[src/rtl/mips_pkg.sv]
// mips_pkg: fetch FSM state encodings, instruction stride and pc alignment helper
package mips_pkg;
  typedef enum logic [1:0] {S_IDLE = 2'd0, S_WAIT = 2'd1, S_DROP = 2'd2} fetch_state_t;
  localparam logic [31:0] INSTR_BYTES = 32'd4;
  function automatic logic [31:0] word_align(input logic [31:0] a);
    return {a[31:2], 2'b00};
  endfunction
endpackage

[src/rtl/fetch_fifo.sv]
// fetch_fifo: synchronous FIFO holding {pc, instruction} entries; flush empties it in one cycle
module fetch_fifo #(
  parameter int DEPTH = 2,
  parameter int WIDTH = 64,
  localparam int AW = (DEPTH > 1) ? $clog2(DEPTH) : 1,
  localparam int CW = $clog2(DEPTH + 1)
) (
  input  logic             clk,
  input  logic             reset_n,
  input  logic             push,
  input  logic             pop,
  input  logic             flush,
  input  logic [WIDTH-1:0] din,
  output logic [WIDTH-1:0] dout,
  output logic             full,
  output logic             empty,
  output logic [CW-1:0]    count
);
  logic [WIDTH-1:0] mem [DEPTH];
  logic [AW-1:0] wr_ptr, rd_ptr;
  logic do_push, do_pop;
  assign do_push = push && !full;
  assign do_pop = pop && !empty;
  assign full = count == CW'(DEPTH);
  assign empty = count == '0;
  assign dout = mem[rd_ptr];
  function automatic logic [AW-1:0] bump(input logic [AW-1:0] p);
    return (p == AW'(DEPTH - 1)) ? '0 : p + 1'b1;
  endfunction
  always_ff @(posedge clk)
    if (!reset_n) begin
      wr_ptr <= '0;
      rd_ptr <= '0;
      count <= '0;
      for (int i = 0; i < DEPTH; i++) mem[i] <= '0;
    end else if (flush) begin
      wr_ptr <= '0;
      rd_ptr <= '0;
      count <= '0;
    end else begin
      if (do_push) begin
        mem[wr_ptr] <= din;
        wr_ptr <= bump(wr_ptr);
      end
      if (do_pop) rd_ptr <= bump(rd_ptr);
      count <= count + CW'(do_push) - CW'(do_pop);
    end
endmodule

[src/rtl/fetch_unit.sv]
// fetch_unit: single-outstanding instruction fetcher feeding a small instruction buffer
module fetch_unit
  import mips_pkg::*;
#(
  parameter logic [31:0] RESET_PC = 32'h0000_0000,
  parameter int          DEPTH    = 2
) (
  input  logic        clk,
  input  logic        reset_n,
  output logic        imem_req,
  output logic [31:0] imem_addr,
  input  logic        imem_ack,
  input  logic [31:0] imem_rdata,
  input  logic        redirect,
  input  logic [31:0] redirect_pc,
  output logic        instr_valid,
  output logic [31:0] instr,
  output logic [31:0] instr_pc,
  input  logic        instr_ready
);
  localparam int CW = $clog2(DEPTH + 1);
  fetch_state_t state, state_n;
  logic [31:0] fetch_pc;
  logic [63:0] head;
  logic [CW-1:0] count, occ_next;
  logic full, empty, push, pop, issue, reissue;
  assign pop = instr_valid && instr_ready;
  assign push = state == S_WAIT && imem_ack && !redirect;
  assign occ_next = count + CW'(push) - CW'(pop);
  assign issue = state == S_IDLE && !redirect && (!full || pop);
  assign reissue = push && occ_next < CW'(DEPTH);
  assign instr_valid = !empty;
  assign {instr_pc, instr} = head;
  fetch_fifo #(.DEPTH(DEPTH), .WIDTH(64)) u_fifo (
    .clk(clk),
    .reset_n(reset_n),
    .push(push),
    .pop(pop),
    .flush(redirect),
    .din({fetch_pc, imem_rdata}),
    .dout(head),
    .full(full),
    .empty(empty),
    .count(count)
  );
  // A redirect with the request still in flight must swallow the late response
  always_comb begin
    state_n = state;
    if (redirect) state_n = (state != S_IDLE && !imem_ack) ? S_DROP : S_IDLE;
    else if (state == S_IDLE) state_n = issue ? S_WAIT : S_IDLE;
    else if (imem_ack) state_n = reissue ? S_WAIT : S_IDLE;
  end
  always_ff @(posedge clk)
    if (!reset_n) state <= S_IDLE;
    else state <= state_n;
  always_ff @(posedge clk)
    if (!reset_n) begin
      fetch_pc <= RESET_PC;
      imem_req <= 1'b0;
      imem_addr <= RESET_PC;
    end else begin
      imem_req <= state_n != S_IDLE;
      fetch_pc <= redirect ? word_align(redirect_pc) : push ? fetch_pc + INSTR_BYTES : fetch_pc;
      if (issue) imem_addr <= fetch_pc;
      else if (reissue) imem_addr <= fetch_pc + INSTR_BYTES;
    end
endmodule

[config.mk]
export PLATFORM = asap7
export DESIGN_NAME = fetch_unit
export DESIGN_NICKNAME = d
export VERILOG_FILES = /design/src/rtl/mips_pkg.sv /design/src/rtl/fetch_fifo.sv /design/src/rtl/fetch_unit.sv
export SDC_FILE = /design/constraint.sdc
export NUM_CORES = 1
export LEC_CHECK = 0
export BUFFER_PORTS_ARGS = -buffer_cell BUFx2_ASAP7_75t_R
export CAP_MARGIN = 20
export CORE_ASPECT_RATIO = 0.8
export CORE_MARGIN = 1
export CORE_UTILIZATION = 56
export CORNER = TC
export DETAILED_ROUTE_END_ITERATION = 8
export GPL_TIMING_DRIVEN = 0
export HOLD_SLACK_MARGIN = 15.0
export PLACE_DENSITY = 0.82
export SYNTH_ARGS = -nofsm -noshare
export SYNTH_HDL_FRONTEND = slang
export SYNTH_SLANG_ARGS = --single-unit
[constraint.sdc]
# times in ps, capacitances in fF
create_clock -name clk -period 379 [get_ports clk]
set_clock_uncertainty 20 [all_clocks]
set_input_delay 75.8 -clock clk [delete_from_list [all_inputs] [get_ports clk]]
set_output_delay 75.8 -clock clk [all_outputs]
set_load 1 [all_outputs]
Word level (Yosys, flattened, before mapping)
Memory sizes are Yosys's and may differ from the RTL's. A register that Yosys moved wholly into a read port is not among the register bits.
Cells that the tools add are included.
- word-level logic and storage cells: 64
- flip-flop bits (word level): 71
- input port bits: 69
- memories kept: 1
- output and inout port bits: 98
- memory bits (writable): 128
- memory list (name ; depth ; bits a word ; rd ports ; clocked after memory_dff ; wr ports ; RTL line ; text):
    u_fifo.mem ; 2 ; 64 ; 1 ; 1 ; 2 ; fetch_fifo.sv:19 ; logic [WIDTH-1:0] mem [DEPTH];
- magnitude comparators: 1
- bitwise logic cells: 1
- reduce and logical (&&, ||, !) cells: 22
- eq/ne operators: 2
- add/sub/neg operators: 7
- muxes and demuxes: 22
- operators with widths (cell ; number):
    32-bit 2-to-1 mux ; 4
    64-bit 2-to-1 mux ; 1
    64-bit OR reduction ; 1
    32-bit by 3-bit adder with 32-bit output (second input constant) ; 1
    1-bit 2-to-1 mux ; 13
    1-bit logical AND ; 9
    2-bit 2-to-1 mux ; 4
    2-bit nonzero test ; 4
    2-bit by 1-bit adder with 2-bit output ; 2
    1-bit logical NOT ; 4
    2-bit logical NOT ; 2
    2-bit by 1-bit subtractor with 2-bit output ; 2
    1-bit adder (second input constant) ; 2
    2-bit by 1-bit == test with 1-bit output (second input constant) ; 1
    2-bit == test (second input constant) ; 1
    2-bit less-than comparator (second input constant) ; 1
    2-bit OR reduction ; 1
    1-bit logical OR ; 1
    1-bit NOT ; 1

Logic depth before layout (Yosys ltp)
Gate-level depths: netlist (run 1).
- depth in word-level cells: 12
- depth in mapped cells: 8
- gate-level depth less buffers: 5

Hierarchy
From an unflattened synthesis (run 1), not the netlist that was laid out.
- cells, all modules: 1178
- area, all modules: 143.511 um2
- modules (own cells, without submodules) (module ; instances ; cells an instance ; area an instance (um2) ; sequential area each (um2)):
    fetch_fifo ; 1 ; 744 ; 91.708 ; 38.783
    fetch_unit ; 1 ; 434 ; 51.803 ; 18.371

Worst setup path before layout (run 1)
OpenSTA, ideal clock, no wires.
- kind: input port to flip-flop
- start point: input instr_ready
- end point: register imem_addr[30]
- setup slack: 39.2 ps
- path buffers: 3
- setup time: 19.9 ps
- arrival time: 299.9 ps
- required time: 339.1 ps
- cell stages on the path: 8
- cells stage by stage: BUFx2 NOR2x1 XNOR2x2 BUFx2 AND2x2 BUFx2 AND4x1 OA31x2
- longest elaborated chain between the ends: 5
- elaborated cells between the ends (all ways): 8
- classes of those cells: add/sub: 1; order compare: 1; mux: 1; reduce/logical: 5
- ends and longest elaborated chain (item ; RTL line ; text):
    from (decl) ; fetch_unit.sv:19 ; input logic instr_ready
    1-bit logical AND * ; fetch_unit.sv:27 ; assign pop = instr_valid && instr_ready;
    2-bit by 1-bit subtractor with 2-bit output ; fetch_unit.sv:29 ; assign occ_next = count + CW'(push) - CW'(pop);
    2-bit less-than comparator ; fetch_unit.sv:31 ; assign reissue = push && occ_next < CW'(DEPTH);
    1-bit logical AND ; fetch_unit.sv:31 ;
    2-bit nonzero test (no source line) ; n/a ;
    to (signal assigned) ; fetch_unit.sv:64 ; if (issue) imem_addr <= fetch_pc;
    to (signal assigned) ; fetch_unit.sv:65 ; else if (reissue) imem_addr <= fetch_pc + INSTR_BYTES;
    to (decl) ; fetch_unit.sv:11 ; output logic [31:0] imem_addr,
Every way passes the cells marked *; elsewhere a longest branch is shown, timed or not.
A chain may end at the register's enable or synchronous reset.

Worst setup path in the final report (run 1)
- start point: register fetch_pc[7]
- end point: register fetch_pc[30]
- longest elaborated chain between the ends: 3
- ends and longest elaborated chain (item ; RTL line ; text):
    from (decl) ; fetch_unit.sv:23 ; logic [31:0] fetch_pc;
    from (signal assigned) ; fetch_unit.sv:63 ; fetch_pc <= redirect ? word_align(redirect_pc) : push ? fetch_pc + INSTR_BYTES : fetch_pc;
    32-bit by 3-bit adder with 32-bit output ; fetch_unit.sv:63 ;
    32-bit 2-to-1 mux (2 in series) ; fetch_unit.sv:63 ;
No other way between the ends. The select of a mux whose other input is x is not followed.

==> reports/summary.md, run 1 <==
After legalization and detailed placement, the total HPWL measured 2.45 mm. The area fraction of the dominant cell type after synthesis was 41.8%. For this block, the routed nets add up to 3.39 mm of wire. Walking the worst path, the cells encountered are OR5x1 -> BUFx3 -> OR3x1 -> BUFx6f -> OR3x1 -> OA211x2 -> OR3x1.

The tools report the data required time at the worst endpoint as 441 ps. TritonCTS built the clock tree. The detail route stage leaves a number of antenna-violating nets equal to 0. By count the netlist is led by DFFHQNx1 (192), INVx1 (166), OA21x2 (100). Counting distinct cell types in the post-synthesis netlist gives 34. The starting density of the core was 57.5%; the count of cells along the worst register-to-register path was 7.

In this run, flip-flops and latches consume 48.6% of the power. In the final routing, the length of wire on M2 measures 1.21 mm. Measured along the y axis, the die boundary spans 15.8 µm.

The proportion of register bits with asynchronous set or reset after synthesis works out to 0%. Setup repair after global routing left no endpoint under its margin. On the critical path, the stage with the largest delay is an instance of DFFHQNx1. The core region is 233 µm².

Number of ports placed on the die boundary: 167. Detailed routing placed a total of 524 µm of wire on M4. The most frequent cell after synthesis was DFFHQNx1. The longest clock path from root to sink contains 2 buffers. Startpoint type of the worst setup path: a flop. In this run the post-CTS setup repair buffer count came out at 0.

Of the total power, the clock network draws 41.8%. The worst path uses 97.2% of the clock period. Dividing the detail-routed wire length by the instance count gives 2.33 µm. The placer's final routability congestion estimate is 0.617, and the share of layout cells above drive strength 1 is 40.7%. In this run the critical register-to-register path is launched from fetch_pc[7]$_SDFFE_PN0P_.

In this run the critical register-to-register path is captured at fetch_pc[30]$_SDFFE_PN0P_. In this run the static leakage power is 161 nW. The transition time at the pin with the least slew margin was 90.2 ps; the count of max-cap constraint violations was 0. Timing would allow up to 2710 MHz. The hold-critical path depth is 4. Once layout is complete, the utilization of the core stands at 69.9%.

In this run, CTS created clock tree buffers numbering 17. Combinational logic is responsible for 9.6% of the overall power. The routed design uses 1.56 mm of M3 wire. In the post-synthesis netlist, the biggest area contributors are DFFHQNx1 (42%), OA21x2 (7.6%), AND3x1 (5.6%). The internal power component was 0.940 mW. The tree built by TritonCTS fans out to 192 sinks. Yosys warning count: 1. Synthesis produced 1063 cells.

For this run, the register share of the synthesized area comes to 41.8%. The tools report the cell chosen for the clock root as BUFx4. In the synthesized netlist the dominant register cell turns out to be DFFHQNx1. The area added between synthesis and finish is 21.4%, and the number of pins exceeding their max-slew limit in the final report is 0.

The path category of the worst min-delay check was in2reg. The library cell appearing most often on the critical path was OR3x1. For the total setup violations reported at the end of the flow, the log shows 0. After global routing the overflow that remains totals 0.

After detailed routing, the number of vias per cell comes to 7.69. The run gives 0.343 mW as the switching power summed over all nets. After clock tree synthesis, the clock-pin slew on the worst setup and hold paths is 22 ps. Of all nets on the critical path, the largest fanout is 10. The die covers 305 µm².

The total of buffers placed on input and output ports was 159; the CTS H-tree depth was 4. The floorplan has 50 rows. The run finished with clean final reports.

The run gives 5.12 mm as the wire length of the first global-routing pass. Data arrives at the worst endpoint at 430 ps. The combined global-route utilization of all metal layers was 13.3%; the largest stage delay on the critical path was 77 ps. The worst hold path terminates at u_fifo.mem[0][6]$_SDFFCE_PN0P_. For this block, the initial DRC count from the detailed router was 302.

The family with the most delay on the worst path was simple AND/OR/NAND/NOR gates. The via count of the first global-routing pass is 10000, and the areal power density over the cells is 7900 nW/µm². The tools report the launch instance of the worst min-delay path as imem_rdata[6]. The endpoint class of the critical path is a flop. 0 antenna diodes ended up in the layout. Across all hold checks on the routed design, the worst slack comes to 20.6 ps.

The total number of nets in the final design was 1409. In this run the tightest slew margin relative to its limit is 71.8%. The tools report the first-pass iteration count of the detailed router as 6. The number of storage elements in the synthesis netlist works out to 192. The run gives 0 ps as the aggregate negative setup slack. The number of buffer and inverter stages on the critical path is 2. The average instance area after synthesis came out at 0.126 µm². For the number of hold violations in the final report, the log shows 0. The maximum resistive drop on vdd is 0.00497 V, and the clock latency on the worst-skew pair is 88 ps. The pin count of the biggest net entering global routing was 21; the switching part of the total power was 26.7%. Summed over all instances, the cell type with the most area after synthesis is DFFHQNx1. The detailed-route DRC error count is 0. The filler cells instantiated in the layout total 1179. The mapped netlist covers 134 µm².

The critical path in this run is classified as reg2reg. The post-layout minimum cycle time is 368 ps. The via count is 11200, and the register-to-register path setup slack is 11 ps. In this run the horizontal extent of the chip is 19.3 µm.
cell usage in the layout, fill, tap and decap left out, types with 2 or more instances in the layout:
cell        count
AND2x2         34
AND3x1         86
AND4x1          6
AND5x1          5
AO211x2         3
AO21x1         77
AO221x1         5
AO222x2         3
AO22x1         51
AO32x1         56
AOI211x1        2
AOI21x1         3
BUFx10         16
BUFx2         336
BUFx24          2
BUFx3           8
BUFx4f          3
BUFx6f          3
CKINVDCx10      2
DFFHQNx1      192
INVx1         166
INVx5           4
INVx8           5
NAND2x1        76
NOR2x1          7
NOR3x1          3
OA211x2         7
OA21x2        100
OAI21x1         6
OAI22x1        31
OR2x2          11
OR3x1          15
OR4x1           8
OR4x2           4
OR5x1           3
TIELOx1         4
XNOR2x2         4
worst min-delay path, cell delays in order:
cell    delay, ps
BUFx2          15
BUFx2          17
BUFx2          18
AO22x1         19
through the flow:
step	cells	power, mW	worst slack, ps	instance area, µm²
final	1453	1.28	10.5	163
after floorplan	1066	0.716	39.2	134
after global routing	1453	1.31	0.379	163
after detailed placement	1325	0.751	-2.41	148
after global placement	1325	0.751	1.76	148
after CTS	1451	1.28	0.218	162
power by group through the flow:
stage	combinational (mW)	clock [mW]	sequential [mW]
3_3_place_gp	0.104	0	0.647
2_1_floorplan	0.0711	0	0.645
3_5_place_dp	0.104	0	0.647
4_1_cts	0.121	0.537	0.624
6_report	0.123	0.537	0.624
5_1_grt	0.128	0.556	0.623
worst max-delay path by stage:
stage / startpoint / cells after the start / to / slack [ps]
global route: flop / 5 / instr[8] / 0.4
floorplan: instr_ready / 8 / imem_addr[30]$_SDFFE_PN0P_ / 39
detailed placement: redirect / 8 / imem_addr[30]$_SDFFE_PN0P_ / -2
CTS: flop / 5 / instr_pc[24] / 0.2
global placement: redirect / 8 / imem_addr[30]$_SDFFE_PN0P_ / 2
finish: fetch_pc[7]$_SDFFE_PN0P_ / 7 / fetch_pc[30]$_SDFFE_PN0P_ / 11
cells by family (layout without fill, tap and decap cells):
family	count (synthesis)	count (layout)	synth area share, %
and+or+nand+nor	258	258	17.4
AOI/OAI and AO/OA	347	347	29.5
xor gates and xnor gates	4	4	0.479
buffers and inverters	261	548	10.7
other	1	4	0.0327
DFF	192	192	41.8
cell type report:
type | count | area [µm²] | area share (%)
tie cells | 4 | 0.175 | 0.108
well taps | 100 | 2.92 | 1.79
plain buffers | 95 | 7.39 | 4.55
repair buffers | 255 | 18.6 | 11.4
flip-flops and latches | 192 | 56.0 | 34.5
multi-input cells | 609 | 63.4 | 39.0
clock buffers | 19 | 4.24 | 2.61
clock inverters | 13 | 2.51 | 1.54
inverters | 166 | 7.26 | 4.47
state kept, by name, summed over array words and instances (netlist names), named ones only:
register       count
u_fifo.wr_ptr      1
state              2
u_fifo.mem       124
imem_req           1
u_fifo.rd_ptr      1
fetch_pc          30
imem_addr         30
u_fifo.count       2
metal layers:
layer / GRT usage (%) / share of wire [%] / vias up
M2: 32.4 / 36 / 5881
M3: 25.7 / 46 / 955
M5: 2.67 / 2.8 / 2
M6: 0 / 0 / 0
M4: 4.27 / 15 / 113
M7: 0 / 0 / -
M1: - / - / 4227
timing repair:
item	CTS	global route
hold endpoints to repair	96	2
resized for setup	8	8
pin swaps	0	0
endpoints found under the setup margin	60	60
hold buffers	94	2
No activity file was read; power rests on OpenSTA's default activity.
==> inputs of run 2 (changes only) <==
Settings changed: GPL_TIMING_DRIVEN 0 to default.
==> reports/summary.md, run 2 (same netlist as run 1, synthesis figures left out) <==
The number of placement rows is 50 (unchanged). TritonCTS built the clock tree. The share of layout cells above drive strength 1 was 40.6% (about the same); the maximum clock path buffer count was 2 (unchanged). The tools report the final global-route overflow total as 0 (unchanged). Walking the worst path, the cells encountered are BUFx6f -> BUFx12f -> NAND2x2 -> OA21x2 -> BUFx2.

The combined global-route utilization of all metal layers is 12.3% (-1.0 points), and the vertical die dimension is 15.8 µm (unchanged). Clock-pin slew reported for the worst setup and hold paths after clock tree synthesis: 19 ps (-3 ps). For the smallest setup slack after layout, the log shows -4.79 ps (-15.3 ps).

The run gives 1.15 mm (-4.7%) as the wire length the detailed router placed on M2. After global routing, the most crowded layer is M2. For the post-place setup slack, the log shows 18.0 ps (+20.4 ps). For the number of hold violations in the final report, the log shows 0 (unchanged). The number of vias per cell works out to 7.73 (+0.49%). The starting density of the core came out at 57.5% (unchanged).

The flow ran to the end, but the final reports show violations. Standard cell with the maximum stage delay on the critical path: DFFHQNx3. For the CTS H-tree depth, the log shows 4 (unchanged). The wire length reported by the detailed router came out at 3.29 mm (-3.0%). For the share of the core filled with cells in the final layout, the log shows 70.3% (+0.42 points).

The M3 wire length is 1.54 mm (-1.3%), and the period utilization is 101% (+4.0 points). The first-pass iteration count of the detailed router is 5 (-1). Setup repair after global routing could not meet its margin everywhere.

For the detailed-route DRC error count, the log shows 0 (unchanged). The number of ports placed on the die boundary is 167 (unchanged), and the antenna diode count is 0 (unchanged). The logs give 3.57% (-0.70 points) for the global-route track usage on M4 and 305 µm² (unchanged) for the die footprint. For the aggregate negative setup slack, the log shows -61.4 ps (-61.4 ps).

In the layout the commonest cells are BUFx2 (251), DFFHQNx1 (191), INVx1 (166). The category of the critical setup timing path is reg2out. The area inside the core boundary is 233 µm² (unchanged), and the clock sink total is 192 (unchanged).

The checks that failed: setup timing. The data required time at the worst endpoint was 283 ps (-158 ps); the number of nets with antenna violations after detailed routing was 0 (unchanged). The largest stage delay on the critical path is 81 ps (+5 ps), and the global-route track usage on M3 is 24.0% (-1.7 points). The transition time at the pin with the least slew margin was 146 ps (+55.9 ps); the number of violations reported at the end of detailed-routing iteration 0 was 333 (+10%).

The cell chosen for the clock root is BUFx4. Startpoint type of the worst setup path: a flop. The total of buffers placed on input and output ports was 160 (+0.63%); the number of pins exceeding their max-slew limit in the final report was 0 (unchanged).

Maximum fanout encountered on the critical timing path: 25 (+15). u_fifo.mem holds more flip-flops than any other register. Areal power density over the cells: 7740 nW/µm² (-2.0%). The post-layout minimum cycle time was 384 ps (+15.3 ps). The run gives 30.1% (-2.3 points) as the M2 track demand over resource in global routing. The largest registers in the layout are u_fifo.mem x124, fetch_pc x30, imem_addr x30. The static leakage is 168 nW (+4.4%), and the routed length per placed instance is 2.33 µm (about the same).

The path category of the worst min-delay check was in2reg. The total setup violations reported at the end of the flow is 23 (+23). The die boundary width is 19.3 µm (unchanged), and the placed wire-length estimate after detailed placement is 2.06 mm (-16%). Count of max-cap constraint violations: 0 (unchanged). The worst setup path is captured at an output pin. For the via count of the first global-routing pass, the log shows 9638 (-3.9%).

The total M4 wirelength after detailed routing is 500 µm (-4.6%). The placer's final routability congestion estimate was 0.573 (-7.2%); the clock latency on the worst-skew pair was 86 ps (-2 ps). Flip-flop count of the largest register, all copies and words added: 124 (unchanged). The total number of nets in the final design came out at 1366 (-3.1%).

The run gives 17 (unchanged) as the clock buffer count from CTS. The wire length of the first global-routing pass is 4.82 mm (-5.8%), and the endpoint arrival time on the critical path is 288 ps (-142 ps). The via count was 10900 (-2.5%). For the remaining max-slew budget at the tightest pin, the log shows 54.3% (-17 points).

The pin count of the biggest net entering global routing is 75 (+260%). Compared with the post-synthesis result, the final layout area differs by 22.2%. The logs give 0.00432 V (-13%) for the maximum resistive drop on vdd and 2610 MHz (-4.0%) for the achievable clock frequency. The most frequent standard cell in the layout excluding fill and tap cells is BUFx2.
## run 2: cell count changes in the layout (fill, tap and decap cells not counted), sizes merged
cell | before | now
INV | 175 | 174
BUF | 369 | 327
## run 2: power breakdown
part           switching [mW]  total (mW)  leakage, nW  internal (mW)
combinational          0.0609       0.123          117         0.0615
clock                   0.250       0.519         8.46          0.270
sequential             0.0102       0.623         42.4          0.613
total                   0.321        1.27          168          0.944
## run 2: worst max-delay path, delay by kind of cell, from the launching register on
family	cells	cell delay (ps)
AOI/OAI and AO/OA	1	24
buffers and inverters	3	78
and+or+nand+nor	1	13
DFF	1	81
## run 2: stage by stage
stage               hold slack [ps]  instance area, µm²  power, mW  instances
global route                   15.1                 163       1.29       1410
detailed placement             34.0                 146      0.749       1275
finish                         17.5                 163       1.27       1410
CTS                            16.0                 160       1.26       1400
global placement               33.7                 146      0.749       1275
floorplan                      32.7                 134      0.716       1066
## run 2: path summary, 6_finish.rpt
| check | from | end | slack [ps] | cells after the start |
|---|---|---|---|---|
| min | imem_ack | state[1]$_SDFF_PN0_ | 17 | 4 |
| max reg2reg | fetch_pc[8]$_SDFFE_PN0P_ | imem_addr[23]$_SDFFE_PN0P_ | 35 | 6 |
| max | flop | instr[23] | -5 | 5 |
| min reg2reg | u_fifo.mem[0][45]$_SDFFCE_PN0P_ | u_fifo.mem[0][45]$_SDFFCE_PN0P_ | 34 | 1 |
## run 2: layout make-up
class / count / area (µm²)
timing repair buffer: 307 / 25.7
clock buffer: 20 / 4.45
inverter: 166 / 7.26
tap: 100 / 2.92
sequential: 192 / 56.0
clock inverter: 12 / 2.17
tie: 4 / 0.175
multi-input combinational: 609 / 64.8
fill: 1164 / 69.1
## run 2: repair_timing
action	4_1_cts	5_1_grt
gates resized for setup	10	38
setup buffers	0	3
cloned	0	6
endpoints found under the hold margin	95	1
pin swaps	0	3
hold buffers	93	1
setup endpoints to repair	62	61
## run 2: routing by layer
layer / vias up / part of all wire (%)
M1: 4141 / -
M5: 4 / 2.8
M4: 120 / 15
M2: 5699 / 35
M3: 936 / 47
M6: 0 / 0.15
M7: - / 0
==> inputs of run 3 (changes only) <==
Settings changed: CORE_UTILIZATION 56 to 45, PLACE_DENSITY 0.82 to 0.69, REMOVE_ABC_BUFFERS from default to 1.
==> reports/summary.md, run 3 (same netlist as run 1, synthesis figures left out) <==
The clock sink total is 192 (unchanged). The maximum clock path buffer count was 2 (unchanged); the smallest setup slack after layout was -2.66 ps (+2.13 ps). The hold-critical path depth is 3 (-1). The transition time at the pin with the least slew margin is 113 ps (-33.3 ps). Count of cell instances traversed by the critical path: 5 (unchanged). The checks that failed: setup timing. The data required time at the worst endpoint is 283 ps (about the same).

The flip-flop count of the largest register, all copies and words added is 124 (unchanged), and the number of pins exceeding their max-slew limit in the final report is 0 (unchanged). For the die footprint, the log shows 371 µm² (+21%). Register-to-register path setup slack: 28 ps (-7 ps). The tools report the final global-route overflow total as 0 (unchanged). The run gives 291 µm² (+25%) as the area inside the core boundary. Via count: 10900 (+0.17%). The library cells used most frequently in the layout, excluding fill and tap cells, are BUFx2 (252), DFFHQNx1 (191), INVx1 (166). The CTS H-tree depth came out at 4 (unchanged).

The run gives 9577 (-0.63%) as the via count of the first global-routing pass. Standard cell with the maximum stage delay on the critical path: DFFHQNx3. The number of buffer and inverter stages on the critical path works out to 3 (unchanged). The family with the most delay on the worst path is flip-flops. The largest registers in the layout are u_fifo.mem x124, fetch_pc x30, imem_addr x30. The number of cells in the design after placement came out at 1282 (+0.55%). The total of buffers placed on input and output ports came out at 160 (unchanged). The critical path is of the reg2out type.

The most frequent standard cell in the layout excluding fill and tap cells was BUFx2. The run gives 0.00335 V (-22%) as the maximum resistive drop on vdd. The filler cell count came out at 1526 (+31%). The tools report the number of placement rows as 56 (+12%).

The antenna diode count is 0 (unchanged). First-pass iteration count of the detailed router: 4 (-1). The wire length reported by the detailed router came out at 3.37 mm (+2.6%). The logs give 23.9 ps (+5.88 ps) for the post-place setup slack and 10.9% (-1.4 points) for the combined global-route utilization of all metal layers.

The clock-pin slew reported for the worst setup and hold paths after clock tree synthesis is 18 ps (about the same), and the clock latency on the worst-skew pair is 88 ps (+2 ps). The count of cells along the worst register-to-register path was 6 (unchanged). Following the worst setup path forward leads to its endpoint at instr[23]. The share of layout cells above drive strength 1 was 38.7% (-1.9 points). The signal on the critical path passes through BUFx12f -> BUFx16f -> NAND2x1 -> OA21x2 -> BUFx2. The run gives 0.549 (-4.1%) as the placer's final routability congestion estimate.

For the post-route non-filler standard cell count, the log shows 1413 (+0.21%). TritonCTS built the clock tree. The number of nets with antenna violations after detailed routing was 0 (unchanged). The total number of nets in the final design was 1358 (-0.59%).

For the number of hold violations in the final report, the log shows 0 (unchanged). The period utilization was 101% (-0.56 points). The clock buffer count from CTS came out at 17 (unchanged). Endpoint arrival time on the critical path: 286 ps (-2 ps). For the aggregate negative setup slack, the log shows -22.2 ps (+39.2 ps). Pin count of the biggest net entering global routing: 58 (-23%).

STA classifies the critical path startpoint as a flop. Number of violations reported at the end of detailed-routing iteration 0: 329 (-1.2%). Setup repair after global routing could not meet its margin everywhere. Post-layout minimum cycle time: 382 ps (-2.13 ps).

The tools report the placed wire-length estimate after detailed placement as 2.10 mm (+1.7%). Remaining max-slew budget at the tightest pin: 64.7% (+10 points). The largest stage delay on the critical path works out to 73 ps (-8 ps). The die boundary width is 21.3 µm (+10%), and the achievable clock frequency is 2620 MHz (+0.56%). The area growth from synthesis to layout is 19.7%. The maximum fanout encountered on the critical timing path was 15 (-40%). The number of ports placed on the die boundary was 167 (unchanged); the routed length per placed instance was 2.38 µm (+2.3%).

The run gives 13 (-43%) as the total setup violations reported at the end of the flow. The path category of the worst min-delay check was in2reg. The cell chosen for the clock root was BUFx4. The starting density of the core was 46.0% (-12 points).

The vertical die dimension came out at 17.4 µm (+10%). The wire length of the first global-routing pass was 5.12 mm (+6.3%); the detailed-route DRC error count was 0 (unchanged). Ranked by flip-flop count, first place goes to u_fifo.mem.

In this run the critical register-to-register path is captured at fetch_pc[20]$_SDFFE_PN0P_. The flow ran to the end, but the final reports show violations. The static leakage was 162 nW (-3.7%); the number of vias per cell was 7.73 (about the same). The count of max-cap constraint violations is 0 (unchanged). The reg-to-reg critical path startpoint is fetch_pc[8]$_SDFFE_PN0P_. The endpoint class of the critical path was an output pin. The areal power density over the cells works out to 7870 nW/µm² (+1.7%).
[run 3: changes by cell type in the layout (fill, tap and decap cells not counted), sizes merged]
cell	delta
INV	-3
BUF	-2
CKINVDC	-4
[run 3: per-stage QoR]
step                cell area (µm²)  hold WS (ps)  util (%)  power, mW
detailed placement              146          34.1      50.2      0.748
floorplan                       127          33.3         -      0.702
finish                          160          20.1      55.1       1.26
CTS                             160          15.2      55.0       1.26
global placement                146          34.0      50.2      0.748
global route                    160          16.3      55.1       1.28
[run 3: what timing repair did]
item	in CTS	in global routing
gates resized for setup	15	6
setup buffers	1	0
gates cloned	4	0
hold buffers	93	2
setup endpoints to repair	60	62
endpoints found under the hold margin	97	2
[run 3: worst min-delay path: cells and delay by family]
family	cells	cell delay, ps
AOI/OAI and AO/OA	2	47
buffers and inverters	1	16
[run 3: worst min path at each step]
stage	end	start
final	fetch_pc[23]$_SDFFE_PN0P_	redirect_pc[23]
after global routing	u_fifo.mem[0][8]$_SDFFCE_PN0P_	imem_rdata[8]
after CTS	fetch_pc[13]$_SDFFE_PN0P_	redirect_pc[13]
after detailed placement	u_fifo.mem[0][54]$_SDFFCE_PN0P_	u_fifo.mem[0][54]$_SDFFCE_PN0P_
after global placement	u_fifo.mem[0][44]$_SDFFCE_PN0P_	u_fifo.mem[0][44]$_SDFFCE_PN0P_
after floorplan	u_fifo.mem[0][41]$_SDFFCE_PN0P_	u_fifo.mem[0][41]$_SDFFCE_PN0P_
[run 3: layout make-up]
cell class	instances	area, µm²	area share (%)
Sequential cell	192	56.0	35.0
Inverter	166	7.26	4.53
Tap cell	112	3.27	2.04
Timing Repair Buffer	299	24.1	15.1
Clock inverter	5	0.394	0.246
Tie cell	4	0.175	0.109
Multi-Input combinational cell	609	63.6	39.7
Clock buffer	26	5.28	3.30
[run 3: per-layer routing]
metal | GRT usage, % | part of all wire (%) | wire length (µm)
M2 | 26.9 | 40 | 1330
M3 | 21.1 | 46 | 1570
M4 | 2.94 | 12 | 389
M5 | 2.11 | 2.3 | 78
M6 | 0 | 0 | 0
M7 | 0 | 0 | 0
[run 3: where the power goes]
group / internal (mW) / switching [mW]
sequential: 0.614 / 0.0105
combinational: 0.0595 / 0.0598
clock: 0.292 / 0.224
